### src/rtl/ltc2308_spi_responder.sv
// LTC2308 serial-port responder: clk-oversampled slave end of the ADC SPI link.
// Captures sample_data on a CONVST rise, holds busy for CONV_CYCLES clocks,
// then serves the sample MSB-first on SDO while collecting the config word on SDI.
module ltc2308_spi_responder #(
    parameter int CONV_CYCLES = 80,
    parameter int DATA_W      = 12,
    parameter int CFG_W       = 6
) (
    input  logic              clk,
    input  logic              reset,
    input  logic              convst,
    input  logic              cs,
    input  logic              sclk,
    input  logic              sdi,
    output logic              sdo,
    output logic              sdo_oe,
    input  logic [DATA_W-1:0] sample_data,
    output logic              busy,
    output logic              conv_done,
    output logic [CFG_W-1:0]  cfg_word,
    output logic              cfg_valid,
    output logic              overrun,
    output logic              frame_abort
);

    localparam int                 BCNT_W    = $clog2(DATA_W + 1);
    localparam logic [BCNT_W-1:0]  FRAME_LEN = BCNT_W'(DATA_W);
    localparam logic [BCNT_W-1:0]  CFG_LEN   = BCNT_W'(CFG_W);
    localparam logic [BCNT_W-1:0]  BCNT_ONE  = BCNT_W'(1);
    localparam logic [15:0]        CONV_LOAD = 16'(CONV_CYCLES - 1);

    typedef enum logic [1:0] {
        IDLE,
        CONVERT,
        READY
    } state_t;

    state_t              state;
    logic [DATA_W-1:0]   data_sr;
    logic [CFG_W-1:0]    cfg_sr;
    logic [15:0]         conv_cnt;
    logic [BCNT_W-1:0]   bit_cnt;

    // p0/p1 form the synchronizer, p2 is the delayed copy used for edge detection
    logic convst_p0, convst_p1, convst_p2;
    logic cs_p0, cs_p1, cs_p2;
    logic sclk_p0, sclk_p1, sclk_p2;
    logic sdi_p0, sdi_p1;

    logic convst_rise;
    logic cs_rise;
    logic sclk_rise;
    logic sclk_fall;
    logic frame_active;
    logic frame_done;

    // Synchronize the asynchronous pins; cs idles high so its chain resets to 1
    always_ff @(posedge clk or posedge reset) begin
        if (reset) begin
            convst_p0 <= 1'b0;
            convst_p1 <= 1'b0;
            convst_p2 <= 1'b0;
            cs_p0     <= 1'b1;
            cs_p1     <= 1'b1;
            cs_p2     <= 1'b1;
            sclk_p0   <= 1'b0;
            sclk_p1   <= 1'b0;
            sclk_p2   <= 1'b0;
            sdi_p0    <= 1'b0;
            sdi_p1    <= 1'b0;
        end else begin
            convst_p0 <= convst;
            convst_p1 <= convst_p0;
            convst_p2 <= convst_p1;
            cs_p0     <= cs;
            cs_p1     <= cs_p0;
            cs_p2     <= cs_p1;
            sclk_p0   <= sclk;
            sclk_p1   <= sclk_p0;
            sclk_p2   <= sclk_p1;
            sdi_p0    <= sdi;
            sdi_p1    <= sdi_p0;
        end
    end

    assign convst_rise  = convst_p1 & ~convst_p2;
    assign cs_rise      = cs_p1 & ~cs_p2;
    assign sclk_rise    = sclk_p1 & ~sclk_p2;
    assign sclk_fall    = ~sclk_p1 & sclk_p2;
    assign frame_active = ~cs_p1;
    // The fall after the last rise closes the frame; it does not shift data
    assign frame_done   = sclk_fall & frame_active & (bit_cnt == FRAME_LEN);

    // Conversion / frame state machine with registered serial and status outputs
    always_ff @(posedge clk or posedge reset) begin
        if (reset) begin
            state       <= IDLE;
            data_sr     <= '0;
            cfg_sr      <= '0;
            conv_cnt    <= '0;
            bit_cnt     <= '0;
            sdo         <= 1'b0;
            sdo_oe      <= 1'b0;
            busy        <= 1'b0;
            conv_done   <= 1'b0;
            cfg_word    <= '0;
            cfg_valid   <= 1'b0;
            overrun     <= 1'b0;
            frame_abort <= 1'b0;
        end else begin
            conv_done   <= 1'b0;
            cfg_valid   <= 1'b0;
            overrun     <= 1'b0;
            frame_abort <= 1'b0;
            case (state)
                IDLE: begin
                    sdo    <= 1'b0;
                    sdo_oe <= 1'b0;
                    if (convst_rise) begin
                        data_sr  <= sample_data;
                        conv_cnt <= CONV_LOAD;
                        busy     <= 1'b1;
                        state    <= CONVERT;
                    end
                end
                CONVERT: begin
                    // convst and sclk activity are deliberately ignored here
                    sdo    <= 1'b0;
                    sdo_oe <= 1'b0;
                    if (conv_cnt == 16'd0) begin
                        busy      <= 1'b0;
                        conv_done <= 1'b1;
                        bit_cnt   <= '0;
                        cfg_sr    <= '0;
                        sdo       <= data_sr[DATA_W-1];
                        sdo_oe    <= frame_active;
                        state     <= READY;
                    end else begin
                        conv_cnt <= conv_cnt - 16'd1;
                    end
                end
                READY: begin
                    if (frame_done) begin
                        // Completion wins over a coincident convst, which then starts cleanly
                        cfg_word  <= cfg_sr;
                        cfg_valid <= 1'b1;
                        sdo       <= 1'b0;
                        sdo_oe    <= 1'b0;
                        if (convst_rise) begin
                            data_sr  <= sample_data;
                            conv_cnt <= CONV_LOAD;
                            busy     <= 1'b1;
                            state    <= CONVERT;
                        end else begin
                            state <= IDLE;
                        end
                    end else if (convst_rise) begin
                        // Unread sample is discarded in favour of the new one
                        overrun  <= 1'b1;
                        data_sr  <= sample_data;
                        conv_cnt <= CONV_LOAD;
                        busy     <= 1'b1;
                        sdo      <= 1'b0;
                        sdo_oe   <= 1'b0;
                        state    <= CONVERT;
                    end else if (cs_rise && (bit_cnt != '0) && (bit_cnt < FRAME_LEN)) begin
                        frame_abort <= 1'b1;
                        sdo         <= 1'b0;
                        sdo_oe      <= 1'b0;
                        state       <= IDLE;
                    end else begin
                        sdo_oe <= frame_active;
                        sdo    <= data_sr[DATA_W-1];
                        if (sclk_rise && frame_active && (bit_cnt < FRAME_LEN)) begin
                            if (bit_cnt < CFG_LEN) begin
                                cfg_sr <= {cfg_sr[CFG_W-2:0], sdi_p1};
                            end
                            bit_cnt <= bit_cnt + BCNT_ONE;
                        end
                        if (sclk_fall && frame_active && (bit_cnt < FRAME_LEN)) begin
                            data_sr <= {data_sr[DATA_W-2:0], 1'b0};
                            sdo     <= data_sr[DATA_W-2];
                        end
                    end
                end
                default: begin
                    sdo    <= 1'b0;
                    sdo_oe <= 1'b0;
                    state  <= IDLE;
                end
            endcase
        end
    end

endmodule

### config.mk
export PLATFORM = ihp-sg13g2
export DESIGN_NAME = ltc2308_spi_responder
export DESIGN_NICKNAME = d
export VERILOG_FILES = /design/src/rtl/ltc2308_spi_responder.sv
export SDC_FILE = /design/constraint.sdc
export NUM_CORES = 1
export LEC_CHECK = 0
export ABC_CLOCK_PERIOD_IN_PS = 1900
export BUFFER_PORTS_ARGS = -buffer_cell sg13g2_buf_1
export CORE_ASPECT_RATIO = 1.1
export CORE_MARGIN = 20
export CORE_UTILIZATION = 58
export CTS_BUF_LIST = sg13g2_buf_8 sg13g2_buf_16
export CTS_CLUSTER_DIAMETER = 100
export DETAILED_ROUTE_END_ITERATION = 7
export GPL_ROUTABILITY_DRIVEN = 0
export PLACE_DENSITY = 0.88
export SYNTH_ARGS = -nofsm -noshare
export SYNTH_HDL_FRONTEND = slang
export SYNTH_SLANG_ARGS = --single-unit
export TNS_END_PERCENT = 20
### constraint.sdc
create_clock -name clk -period 1.9 [get_ports clk]
set_clock_uncertainty 0.15 [all_clocks]
set_input_delay 0.19 -clock clk [delete_from_list [all_inputs] [get_ports clk]]
set_output_delay 0.19 -clock clk [all_outputs]
set_load 0.02 [all_outputs]
=== Yosys cells after proc, flatten, opt, wreduce, memory -nomap -nowiden ===
Cells that the tools add are included.

* Register bits after elaboration: 64
* Bits of input ports: 18
* Output and inout bits: 13
* Word-level logic and storage cells: 128

* Add/subtract/negate cells: 2
* Magnitude comparators: 2
* Equality and inequality tests: 15
* Mux-type cells: 54
* Bitwise operators: 11
* Reduce and logical (&&, ||, !) cells: 20

{| class="wikitable"
|+ Operators with widths
! cell !! number
|-
| 2-to-1 mux 12 bit || 5
|-
| 2-to-1 mux 6 bit || 6
|-
| 2-to-1 mux 16 bit || 2
|-
| case mux 16 bit (2 select lines) || 1
|-
| case mux 12 bit (2 select lines) || 1
|-
| 2-to-1 mux 1 bit || 23
|-
| 2-to-1 mux 4 bit || 5
|-
| zero test 16 bit || 1
|-
| inequality test 2 bit (second input constant) || 8
|-
| subtractor 16 x 1 -> 16 bit (second input constant) || 1
|-
| inequality test 4 bit (second input constant) || 3
|-
| case mux 6 bit (2 select lines) || 1
|-
| AND reduction 3 bit || 4
|-
| 2-to-1 mux 2 bit || 5
|-
| case mux 4 bit (2 select lines) || 1
|-
| AND reduction 7 bit || 1
|-
| bitwise AND 1 bit || 6
|-
| logical AND 1 bit || 6
|-
| case mux 1 bit (2 select lines) || 3
|-
| case mux 2 bit (3 select lines) || 1
|-
| AND reduction 6 bit || 1
|-
| nonzero test 2 bit || 3
|-
| NOT 1 bit || 5
|-
| adder 4 x 1 -> 4 bit (second input constant) || 1
|-
| 10 further kinds || 10
|}

=== Logic depth before layout (Yosys ltp) ===
Gate-level depths: netlist of the first run.

* Depth in word-level cells: 9
* Mapped depth: 8
* Gate-level depth less buffers: 6

=== Least setup slack after synthesis of the first run ===
OpenSTA, ideal clock, no wires.

* Kind: reg2reg
* Start point: register conv_cnt[10]
* End point: register conv_cnt[8]
* Data arrival time: 1.123 ns
* Setup slack: 0.508 ns
* Stages on the path, launching flop included: 7
* Path buffers: 1
* Period minus slack after synthesis: 1.392 ns
* Cell sequence: dfrbpq_1 or4_1 or3_1 o21ai_1 buf_4 mux2_1 a21o_1

* Cells in the longest elaborated chain, start to end: 3

{| class="wikitable"
|+ RTL lines
! item !! RTL line !! RTL
|-
| start, declared || 41 || <nowiki>logic [15:0] conv_cnt;</nowiki>
|-
| start signal, assigned || 139 || <nowiki>conv_cnt <= conv_cnt - 16'd1;</nowiki>
|-
| zero test 16 bit || 130 || <nowiki>if (conv_cnt == 16'd0) begin</nowiki>
|-
| inequality test 2 bit (no source line) || n/a ||
|-
| AND reduction 3 bit (no source line) || n/a ||
|}

No other way between the ends.
A chain may end at the register's enable or synchronous reset.

=== Worst setup path after layout of the first run ===
* Start point: register cs_p1
* End point: register data_sr[7]

* Cells in the longest elaborated chain, start to end: 5
* Elaborated cells between the ends (all ways): 13

{| class="wikitable"
|+ RTL lines
! item !! RTL line !! RTL
|-
| start, declared || 46 || <nowiki>logic cs_p0, cs_p1, cs_p2;</nowiki>
|-
| start signal, assigned || 76 || <nowiki>cs_p1 <= cs_p0;</nowiki>
|-
| NOT 1 bit or bitwise AND 1 bit (tied branches) || 90, 87 ||
|-
| bitwise AND 1 bit, or another cell as far along (2 in a row) || 92 || <nowiki>assign frame_done = sclk_fall & frame_active & (bit_cnt == FRAME_LEN);</nowiki>
|-
| inequality test 4 bit (no source line) or 2-to-1 mux 12 bit (tied branches) || n/a ||
|-
| AND reduction 3 bit (no source line) or case mux 12 bit (2 select lines) (tied branches) || n/a ||
|-
| end signal, assigned || 120 || <nowiki>data_sr <= sample_data;</nowiki>
|-
| end signal, assigned || 150 || <nowiki>data_sr <= sample_data;</nowiki>
|-
| end signal, assigned || 160 || <nowiki>data_sr <= sample_data;</nowiki>
|-
| end, declared || 39 || <nowiki>logic [DATA_W-1:0] data_sr;</nowiki>
|}

Several ways; a longest one is shown, not always the timed one.

==> metrics.yaml, run 1 <==
outcome:
  status: "complete, but fails checks"
  violations: "max-fanout violations"
cells_and_area:
  syn_to_final_growth_pct: 22.03
  multi_input_area_mm2: 0.001932
  layout.nets: 372
  fillers: 318
  drive_gt1_share_pct: 8.239
  num_antenna_cells: 0
  finish.utilization_pct: 75.75
  register_area_mm2: 0.003135
global_route:
  grt_use_total_pct: 6.966
  grt_first_pass_wirelength_um: 14120
  grt-ovfl-total: 0
  grt_max_degree: 17
  grt_pass1_vias: 2222
  antenna_found_initial: 0
power:
  combPwrFrac_pct: 13.5
  clockPowerShare_pct: 36.3
  power_switching_uw: 966.7
  p_seq_share_pct: 50.1
  p_per_area_mw_per_mm2: 723.4
  p_sw_share_pct: 20.58
  ir_drop_mv: 8.619
  p_leak_uw: 0.1905
  internal_power_uw: 3731
sta:
  finalWorstSetupSlack_ns: 0.2872
  slew_headroom_pct: 83.04
  rsz0062_at_grt: "false"
  min_period_ns: 1.613
  fmax_mhz: 620.0
  period_share_pct: 84.88
  hold_violations: 0
  setup_tns_ns: 0
  drv_slew: 0
  setup_viol: 0
  tightestPinTransition_ns: 0.4253
  drv_fanout: 1
critical_path:
  critPathLaunchType: "flip-flop"
  path_class: "flip-flop to flip-flop"
  ff2ff_setup_slack_ns: 0.29
  path_max_fanout: 7
  cp.required_ns: 1.91
  endpoint_kind: "flip-flop"
  worst_ep_arrival_time_ns: 1.62
cts:
  clock_path_buffers: 2
  path_clk_slew_ns: 0.03
  ctsResizeCount: 0
  cts_tree: "done"
  cts-root-buf: "buf_8"
  cts_setup_buffers: 0
  htree_levels: 4
  cts_sinks: 64
  cts_buffers: 17
  clock_latency_ns: 0.29
job:
  drv_cap: 0
routing:
  wire_per_inst_um: 25.44
  drt-total-wl_um: 8954
  vias: 2322
  drc: 0
  first_pass_iters: 4
  ant_nets: 0
  first_iter_violations: 192
  vias_per_cell: 6.597
floorplanning:
  core_mm2: 0.008573
  die_h_um: 140.5
  initial_utilization_pct: 62.07
  die-area_mm2: 0.01845
  rows: 25
  ios: 31
  nWellTaps: 0
  die_width_um: 131.3
synth:
  syn-instance-count: 282
  syn_nets: 300
  yosys_register_bits: 64
  yosysUniqueCellTypes: 32
  synth_warnings: 1
  netlist_area_mm2: 0.005322
  avgSynthCellArea_um2: 18.87
  ys_seq_area_share_pct: 58.92
hold_path:
  holdCritPathClass: "input pin to flip-flop"
placed_design:
  dpl_worst_slack_ns: 0.3239
  port_buffers: 30
  hpwlAfterDp_um: 6254
==> stage by stage <==
stage	instance area [um2]	total power [uW]	hold WS, ns	cells
final	6494	4698	0.02039	352
after global routing	6494	4845	0.02225	352
after CTS	6494	4705	0.0004990	352
after detailed placement	5597	2963	0.03587	326
after global placement	5597	2925	0.03412	326
after floorplan	5322	2809	0.03358	282
==> placed cells by master (no fill, tap or decap), types with 6 or more instances in the layout <==
cell,count
and2_1,6
nor3_1,7
nor2_1,13
buf_16,16
nand2_1,22
dfrbpq_1,64
o21ai_1,36
nand2b_1,14
inv_1,20
a21oi_1,7
nand3b_1,6
a21o_1,9
a22oi_1,14
nand3_1,8
buf_1,52
dlygate4sd3_1,9
mux2_1,14
==> power by group through the flow <==
stage          Sequential [uW]  Clock [uW]  Combinational (uW)
6_report                  2350        1710                 637
5_1_grt                   2370        1780                 697
4_1_cts                   2350        1730                 630
3_5_place_dp              2360           0                 603
3_3_place_gp              2350           0                 577
2_1_floorplan             2330           0                 479
==> layout make-up <==
class                      instances  share of cell area, %
clock buffer                      17                  11.54
inverter                          21                  1.788
multi-input combinational        185                  29.76
sequential                        64                  48.28
timing repair buffer              65                  8.634
==> state kept, by name, summed over array words and instances, names as in the netlist, 2 cells and up <==
register and cells:
conv_cnt 16, data_sr 12, cfg_sr 6, cfg_word 6, bit_cnt 4, state 2
==> critical path, cell delays in order (launching register included) <==
cell and delay, ns:
dfrbpq_1 0.20, nand3b_1 0.19, or3_1 0.24, nor2b_1 0.11
o21ai_1 0.28, buf_1 0.22, a22oi_1 0.11
==> Yosys cell counts (all sizes together) <==
master | number | share of area (%)
inv | 21 | 2.2
and2 | 6 | 1.0
nor4 | 6 | 1.6
dfrbpq | 64 | 59
nor2b | 5 | 0.85
nand2 | 22 | 3.0
nor3 | 7 | 1.2
nand4 | 2 | 0.41
buf | 12 | 2.6
o21ai | 36 | 6.1
mux2 | 15 | 5.1
a22oi | 14 | 2.9
nor2 | 14 | 2.0
nand2b | 15 | 2.7
or2 | 2 | 0.38
nand3 | 8 | 1.4
a221oi | 2 | 0.55
or4 | 5 | 1.4
a21oi | 7 | 1.2
or3 | 4 | 0.95
nand3b | 6 | 1.4
a21o | 9 | 2.1
==> per-layer routing <==
layer   share of wire (%)  track usage, %  routed length, um  vias to the layer above
Metal4                3.7          0.1800                332                        0
Metal5                  0               0                  0                        -
Metal2                 58           19.88               5211                     1056
Metal3                 38           9.297               3409                       81
Metal1                  -               -                  -                     1185
==> path summary, 6_finish.rpt <==
check / cells after the start / startpoint / end
max in group asynchronous: 4 / reset / data_sr[5]
worst min-delay path: 4 / sample_data[3] / data_sr[3]
worst max register to register: 6 / cs_p1 / data_sr[7]
min in group asynchronous: 2 / reset / cfg_sr[3]
worst min register to register: 0 / sdi_p0 / sdi_p1
worst max-delay path: 6 / cs_p1 / data_sr[7]
==> cells by family after synthesis <==
kind of cell,Yosys count,synth area share (%)
buffers and inverters,33,4.774
muxes,15,5.149
DFF,64,58.92
AOI/OAI and AO/OA,68,12.88
and+or+nand+nor,102,18.28
==> repair_timing <==
item,CTS,global route
hold buffers,9,0
endpoints found under the setup margin,0,0
hold endpoints to repair,9,0
(Power assumes the default switching activity.)
==> run 2, diff against run 1 <==
--- a/config.mk
+++ b/config.mk
@@ -5,16 +5,16 @@
 export SDC_FILE = /design/constraint.sdc
 export NUM_CORES = 1
 export LEC_CHECK = 0
-export ABC_CLOCK_PERIOD_IN_PS = 1900
+export ABC_CLOCK_PERIOD_IN_PS = 1300
 export BUFFER_PORTS_ARGS = -buffer_cell sg13g2_buf_1
 export CORE_ASPECT_RATIO = 1.1
 export CORE_MARGIN = 20
-export CORE_UTILIZATION = 58
+export CORE_UTILIZATION = 52
 export CTS_BUF_LIST = sg13g2_buf_8 sg13g2_buf_16
 export CTS_CLUSTER_DIAMETER = 100
 export DETAILED_ROUTE_END_ITERATION = 7
 export GPL_ROUTABILITY_DRIVEN = 0
-export PLACE_DENSITY = 0.88
+export PLACE_DENSITY = 0.84
 export SYNTH_ARGS = -nofsm -noshare
 export SYNTH_HDL_FRONTEND = slang
 export SYNTH_SLANG_ARGS = --single-unit
==> constraint.sdc (replaced) <==
create_clock -name clk -period 1.3 [get_ports clk]
set_clock_uncertainty 0.15 [all_clocks]
set_input_delay 0.13 -clock clk [delete_from_list [all_inputs] [get_ports clk]]
set_output_delay 0.13 -clock clk [all_outputs]
set_load 0.02 [all_outputs]
==> metrics.yaml, run 2 (synthesis gave the netlist of run 1 again) <==
outcome:
  status: "complete, but fails checks"
  violations: "max-fanout violations, negative setup slack"
cts:
  cts_buffers: 17
  cts-root-buf: "buf_8"
  htree_levels: 4
  cts_tree: "done"
  cts_sinks: 64
  clock_path_buffers: 2
  clock_latency_ns: 0.29
  path_clk_slew_ns: 0.03
sta:
  hold_violations: 0
  setup_tns_ns: -0.1536
  tightestPinTransition_ns: 0.2937
  setup_viol: 7
  drv_slew: 0
  min_period_ns: 1.344
  period_share_pct: 103.4
  finalWorstSetupSlack_ns: -0.04444
  rsz0062_at_grt: "true"
  slew_headroom_pct: 88.29
  fmax_mhz: 743.8
  drv_fanout: 1
global_route:
  grt-ovfl-total: 0
  grt_first_pass_wirelength_um: 15370
  grt_max_degree: 17
  grt_use_total_pct: 7.042
  antenna_found_initial: 0
  grt_pass1_vias: 2512
routing:
  ant_nets: 0
  first_iter_violations: 159
  wl_metal4_um: 722
  drt-total-wl_um: 10050
  drc: 0
  vias: 2533
  wl_metal3_um: 3633
  first_pass_iters: 4
  metal2_length_um: 5675
  top_layer_used: "Metal5"
  vias_per_cell: 6.301
  wire_per_inst_um: 25.01
floorplanning:
  ios: 31
  core_mm2: 0.009798
  die_width_um: 136.5
  initial_utilization_pct: 54.31
  rows: 27
  die-area_mm2: 0.01994
  nWellTaps: 0
  die_h_um: 146.1
cells_and_area:
  largestRegisters: "conv_cnt x16, data_sr x12"
  top_register: "conv_cnt"
  stdcell_count: 402
  register_area_mm2: 0.003144
  drive_gt1_share_pct: 17.66
  multi_input_area_mm2: 0.002009
  layout_common_cells: "buf_1 (72), dfrbpq_1 (59), o21ai_1 (36)"
  fillers: 383
  num_antenna_cells: 0
  syn_to_final_growth_pct: 33.34
  largest_reg_flops: 16
  finish.utilization_pct: 72.43
  final_common_cell: "buf_1"
  layout.nets: 422
placed_design:
  port_buffers: 30
  hpwlAfterDp_um: 6659
  place_inst: 358
  dpl_worst_slack_ns: -0.03611
power:
  p_leak_uw: 0.2361
  p_per_area_mw_per_mm2: 1017
  ir_drop_mv: 8.395
  total_power_uw: 7218
job:
  drv_cap: 0
critical_path:
  path_max_fanout: 6
  endpoint_kind: "flip-flop"
  cp.required_ns: 1.32
  critPathLaunchType: "flip-flop"
  path_class: "flip-flop to flip-flop"
  worst_ep_arrival_time_ns: 1.36
hold_path:
  holdCritPathClass: "flip-flop to flip-flop"
run 2: changes by cell type in the layout (fill, tap and decap cells not counted), sizes merged:
cell	before	now
buf	73	115
dlygate4sd3	9	17
run 2: layout make-up:
cell class              count  area share [%]
repair buffers            115           15.16
inverters                  21           1.662
flip-flops and latches     64           44.31
clock buffers              17           10.56
multi-input cells         185           28.30
run 2: worst paths after layout:
kind	from	to	slack, ns	depth (start not counted)
min in group asynchronous	reset	conv_cnt[10]	0.34	3
worst min-delay path	sclk_p0	sclk_p1	0.03	0
worst max register to register	state[0]	bit_cnt[2]	-0.04	5
max in group asynchronous	reset	cfg_valid	0.28	5
worst min register to register	sclk_p0	sclk_p1	0.03	0
worst max-delay path	state[0]	bit_cnt[2]	-0.04	5
run 2: worst max-delay path, cell delays in order (launching register included):
cell      delay, ns
dfrbpq_1       0.21
nand2b_2       0.19
nor4_1         0.30
buf_1          0.19
nand3_1        0.10
o21ai_1        0.09
run 2: layer usage:
metal	up-vias	GRT usage, %
Metal3	102	9.601
Metal1	1281	-
Metal4	2	0.5502
Metal5	-	0
Metal2	1148	19.01
run 2: stage by stage:
step,cell area [um2],hold WS [ns]
3_3_place_gp,5868,0.03395
2_1_floorplan,5323,0.01223
3_5_place_dp,5868,0.03477
5_1_grt,7096,0.04499
6_report,7096,0.03187
4_1_cts,6940,0.03871
run 2: report_power, final:
part	switching [uW]	total (uW)	internal (uW)
registers	156	3390	3230
logic	732	1320	587
clock network	672	2510	1840
run 2: what timing repair did:
| item | 4_1_cts | 5_1_grt |
|---|---|---|
| hold buffers | 17 | 0 |
| setup buffers | 3 | 7 |
| setup endpoints to repair | 17 | 38 |
| hold endpoints to repair | 20 | 0 |
| gates resized for setup | 5 | 25 |
| pin swaps | 6 | 21 |
==> run 3, diff against run 2 <==
--- a/config.mk
+++ b/config.mk
@@ -5,7 +5,7 @@
 export SDC_FILE = /design/constraint.sdc
 export NUM_CORES = 1
 export LEC_CHECK = 0
-export ABC_CLOCK_PERIOD_IN_PS = 1300
+export ABC_CLOCK_PERIOD_IN_PS = 1100
 export BUFFER_PORTS_ARGS = -buffer_cell sg13g2_buf_1
 export CORE_ASPECT_RATIO = 1.1
 export CORE_MARGIN = 20
@@ -14,7 +14,7 @@
 export CTS_CLUSTER_DIAMETER = 100
 export DETAILED_ROUTE_END_ITERATION = 7
 export GPL_ROUTABILITY_DRIVEN = 0
-export PLACE_DENSITY = 0.84
+export PLACE_DENSITY = 0.77
 export SYNTH_ARGS = -nofsm -noshare
 export SYNTH_HDL_FRONTEND = slang
 export SYNTH_SLANG_ARGS = --single-unit
==> constraint.sdc (replaced) <==
create_clock -name clk -period 1.1 [get_ports clk]
set_clock_uncertainty 0.15 [all_clocks]
set_input_delay 0.11 -clock clk [delete_from_list [all_inputs] [get_ports clk]]
set_output_delay 0.11 -clock clk [all_outputs]
set_load 0.02 [all_outputs]
==> metrics.yaml, run 3 (synthesis gave the netlist of run 1 again) <==
outcome:
  status: "complete, but fails checks"
  violations: "max-fanout violations, negative setup slack"
critical_path:
  crit_chain: "buf_1 > nand3b_1 > nor4_1 > buf_1 > nand3_1 > o21ai_1"
  path_max_fanout: 4
  cp.required_ns: 1.10
  cpMostUsedCell: "buf_1"
  slowest_stage: "nor4_1"
  timing.critical_path.max_delay_family: "simple AND/OR/NAND/NOR gates"
  path_buf_inv: 2
  max_stage_delay_ns: 0.24
  critPathLaunchType: "flip-flop"
  path_class: "flip-flop to flip-flop"
  worst_ep_arrival_time_ns: 1.38
  endpoint_kind: "flip-flop"
cells_and_area:
  register_area_mm2: 0.003146
  fillers: 371
  finish.utilization_pct: 75.74
  largestRegisters: "conv_cnt x16, data_sr x12"
  num_antenna_cells: 0
  layout.nets: 457
  drive_gt1_share_pct: 18.31
  stdcell_count: 437
  final_common_cell: "buf_1"
  top_register: "conv_cnt"
  syn_to_final_growth_pct: 39.45
  layout_common_cells: "buf_1 (100), dfrbpq_1 (58), o21ai_1 (36)"
  largest_reg_flops: 16
  multi_input_area_mm2: 0.002010
routing:
  ant_nets: 0
  wire_per_inst_um: 24.63
  first_iter_violations: 158
  drc: 0
  vias_per_cell: 6.064
  vias: 2650
  drt-total-wl_um: 10760
  first_pass_iters: 4
sta:
  min_period_ns: 1.379
  slew_headroom_pct: 89.38
  rsz0062_at_grt: "true"
  fmax_mhz: 725.0
  drv_fanout: 1
  hold_violations: 0
  period_share_pct: 125.4
  finalWorstSetupSlack_ns: -0.2792
  setup_viol: 50
  setup_tns_ns: -8.306
  drv_slew: 0
  tightestPinTransition_ns: 0.2663
global_route:
  grt_pass1_vias: 2619
  grt_first_pass_wirelength_um: 16770
  antenna_found_initial: 0
  grt_max_degree: 17
  grt-ovfl-total: 0
  grt_use_total_pct: 7.579
floorplanning:
  core_mm2: 0.009798
  die_h_um: 146.1
  die_width_um: 136.5
  die-area_mm2: 0.01994
  nWellTaps: 0
  rows: 27
  initial_utilization_pct: 54.31
  ios: 31
power:
  internal_power_uw: 6780
  ir_drop_mv: 8.419
  p_sw_share_pct: 21.73
  combPwrFrac_pct: 19.4
  p_leak_uw: 0.2210
  p_seq_share_pct: 46.3
  p_per_area_mw_per_mm2: 1167
  power_switching_uw: 1882
  clockPowerShare_pct: 34.3
cts:
  htree_levels: 4
  path_clk_slew_ns: 0.03
  cts_buffers: 17
  clock_latency_ns: 0.29
  cts-root-buf: "buf_8"
  clock_path_buffers: 2
  cts_sinks: 64
  cts_tree: "done"
placed_design:
  port_buffers: 30
  hpwlAfterDp_um: 6889
  place_inst: 393
job:
  drv_cap: 0
hold_path:
  holdCritPathClass: "flip-flop to flip-flop"
run 3: per-stage QoR:
| stage | worst slack (ns) | power [uW] | hold WS (ns) | cell area [um2] |
|---|---|---|---|---|
| detailed placement | -0.2480 | 5409 | 0.03422 | 6185 |
| global route | -0.3288 | 8956 | 0.04435 | 7421 |
| floorplan | -0.2919 | 4847 | -0.007770 | 5323 |
| finish | -0.2792 | 8663 | 0.04190 | 7421 |
| CTS | -0.2123 | 8528 | 0.04145 | 7305 |
| global placement | -0.2040 | 5345 | 0.03440 | 6185 |
run 3: what timing repair did:
action | in CTS | in global routing
setup buffers | 8 | 2
pin swaps | 13 | 21
endpoints found under the setup margin | 50 | 53
resized for setup | 9 | 24
hold buffers | 17 | 0
hold endpoints to repair | 20 | 0
run 3: worst paths after layout:
| path | slack, ns | start | depth (start not counted) | end |
|---|---|---|---|---|
| worst min register to register | 0.04 | sdi_p0 | 0 | sdi_p1 |
| worst min-delay path | 0.04 | sdi_p0 | 0 | sdi_p1 |
| worst max register to register | -0.28 | sclk_p1 | 6 | bit_cnt[2] |
| max in group asynchronous | 0.21 | reset | 5 | conv_cnt[13] |
| min in group asynchronous | 0.30 | reset | 3 | sdi_p0 |
| worst max-delay path | -0.28 | sclk_p1 | 6 | bit_cnt[2] |
run 3: power groups by stage:
stage / sequential [uW] / clock [uW] / combinational, uW
finish: 4010 / 2970 / 1680
global route: 4040 / 3100 / 1820
CTS: 3990 / 2990 / 1540
detailed placement: 4010 / 0 / 1400
global placement: 3990 / 0 / 1360
floorplan: 4020 / 0 / 828
run 3: cell type report:
type                            instances  share of cell area (%)
Timing Repair Buffer                  150                   18.83
Multi-Input combinational cell        185                   27.09
Clock buffer                           17                   10.10
Inverter                               21                   1.589
Sequential cell                        64                   42.40
run 3: per-layer routing:
metal   part of all wire, %  vias up  track usage [%]  wire length, um
Metal5                 0.10        -                0               11
Metal4                  4.7        2                0              508
Metal3                   37       80            10.04             4022
Metal2                   58     1210            21.41             6222
Metal1                    -     1358                -                -
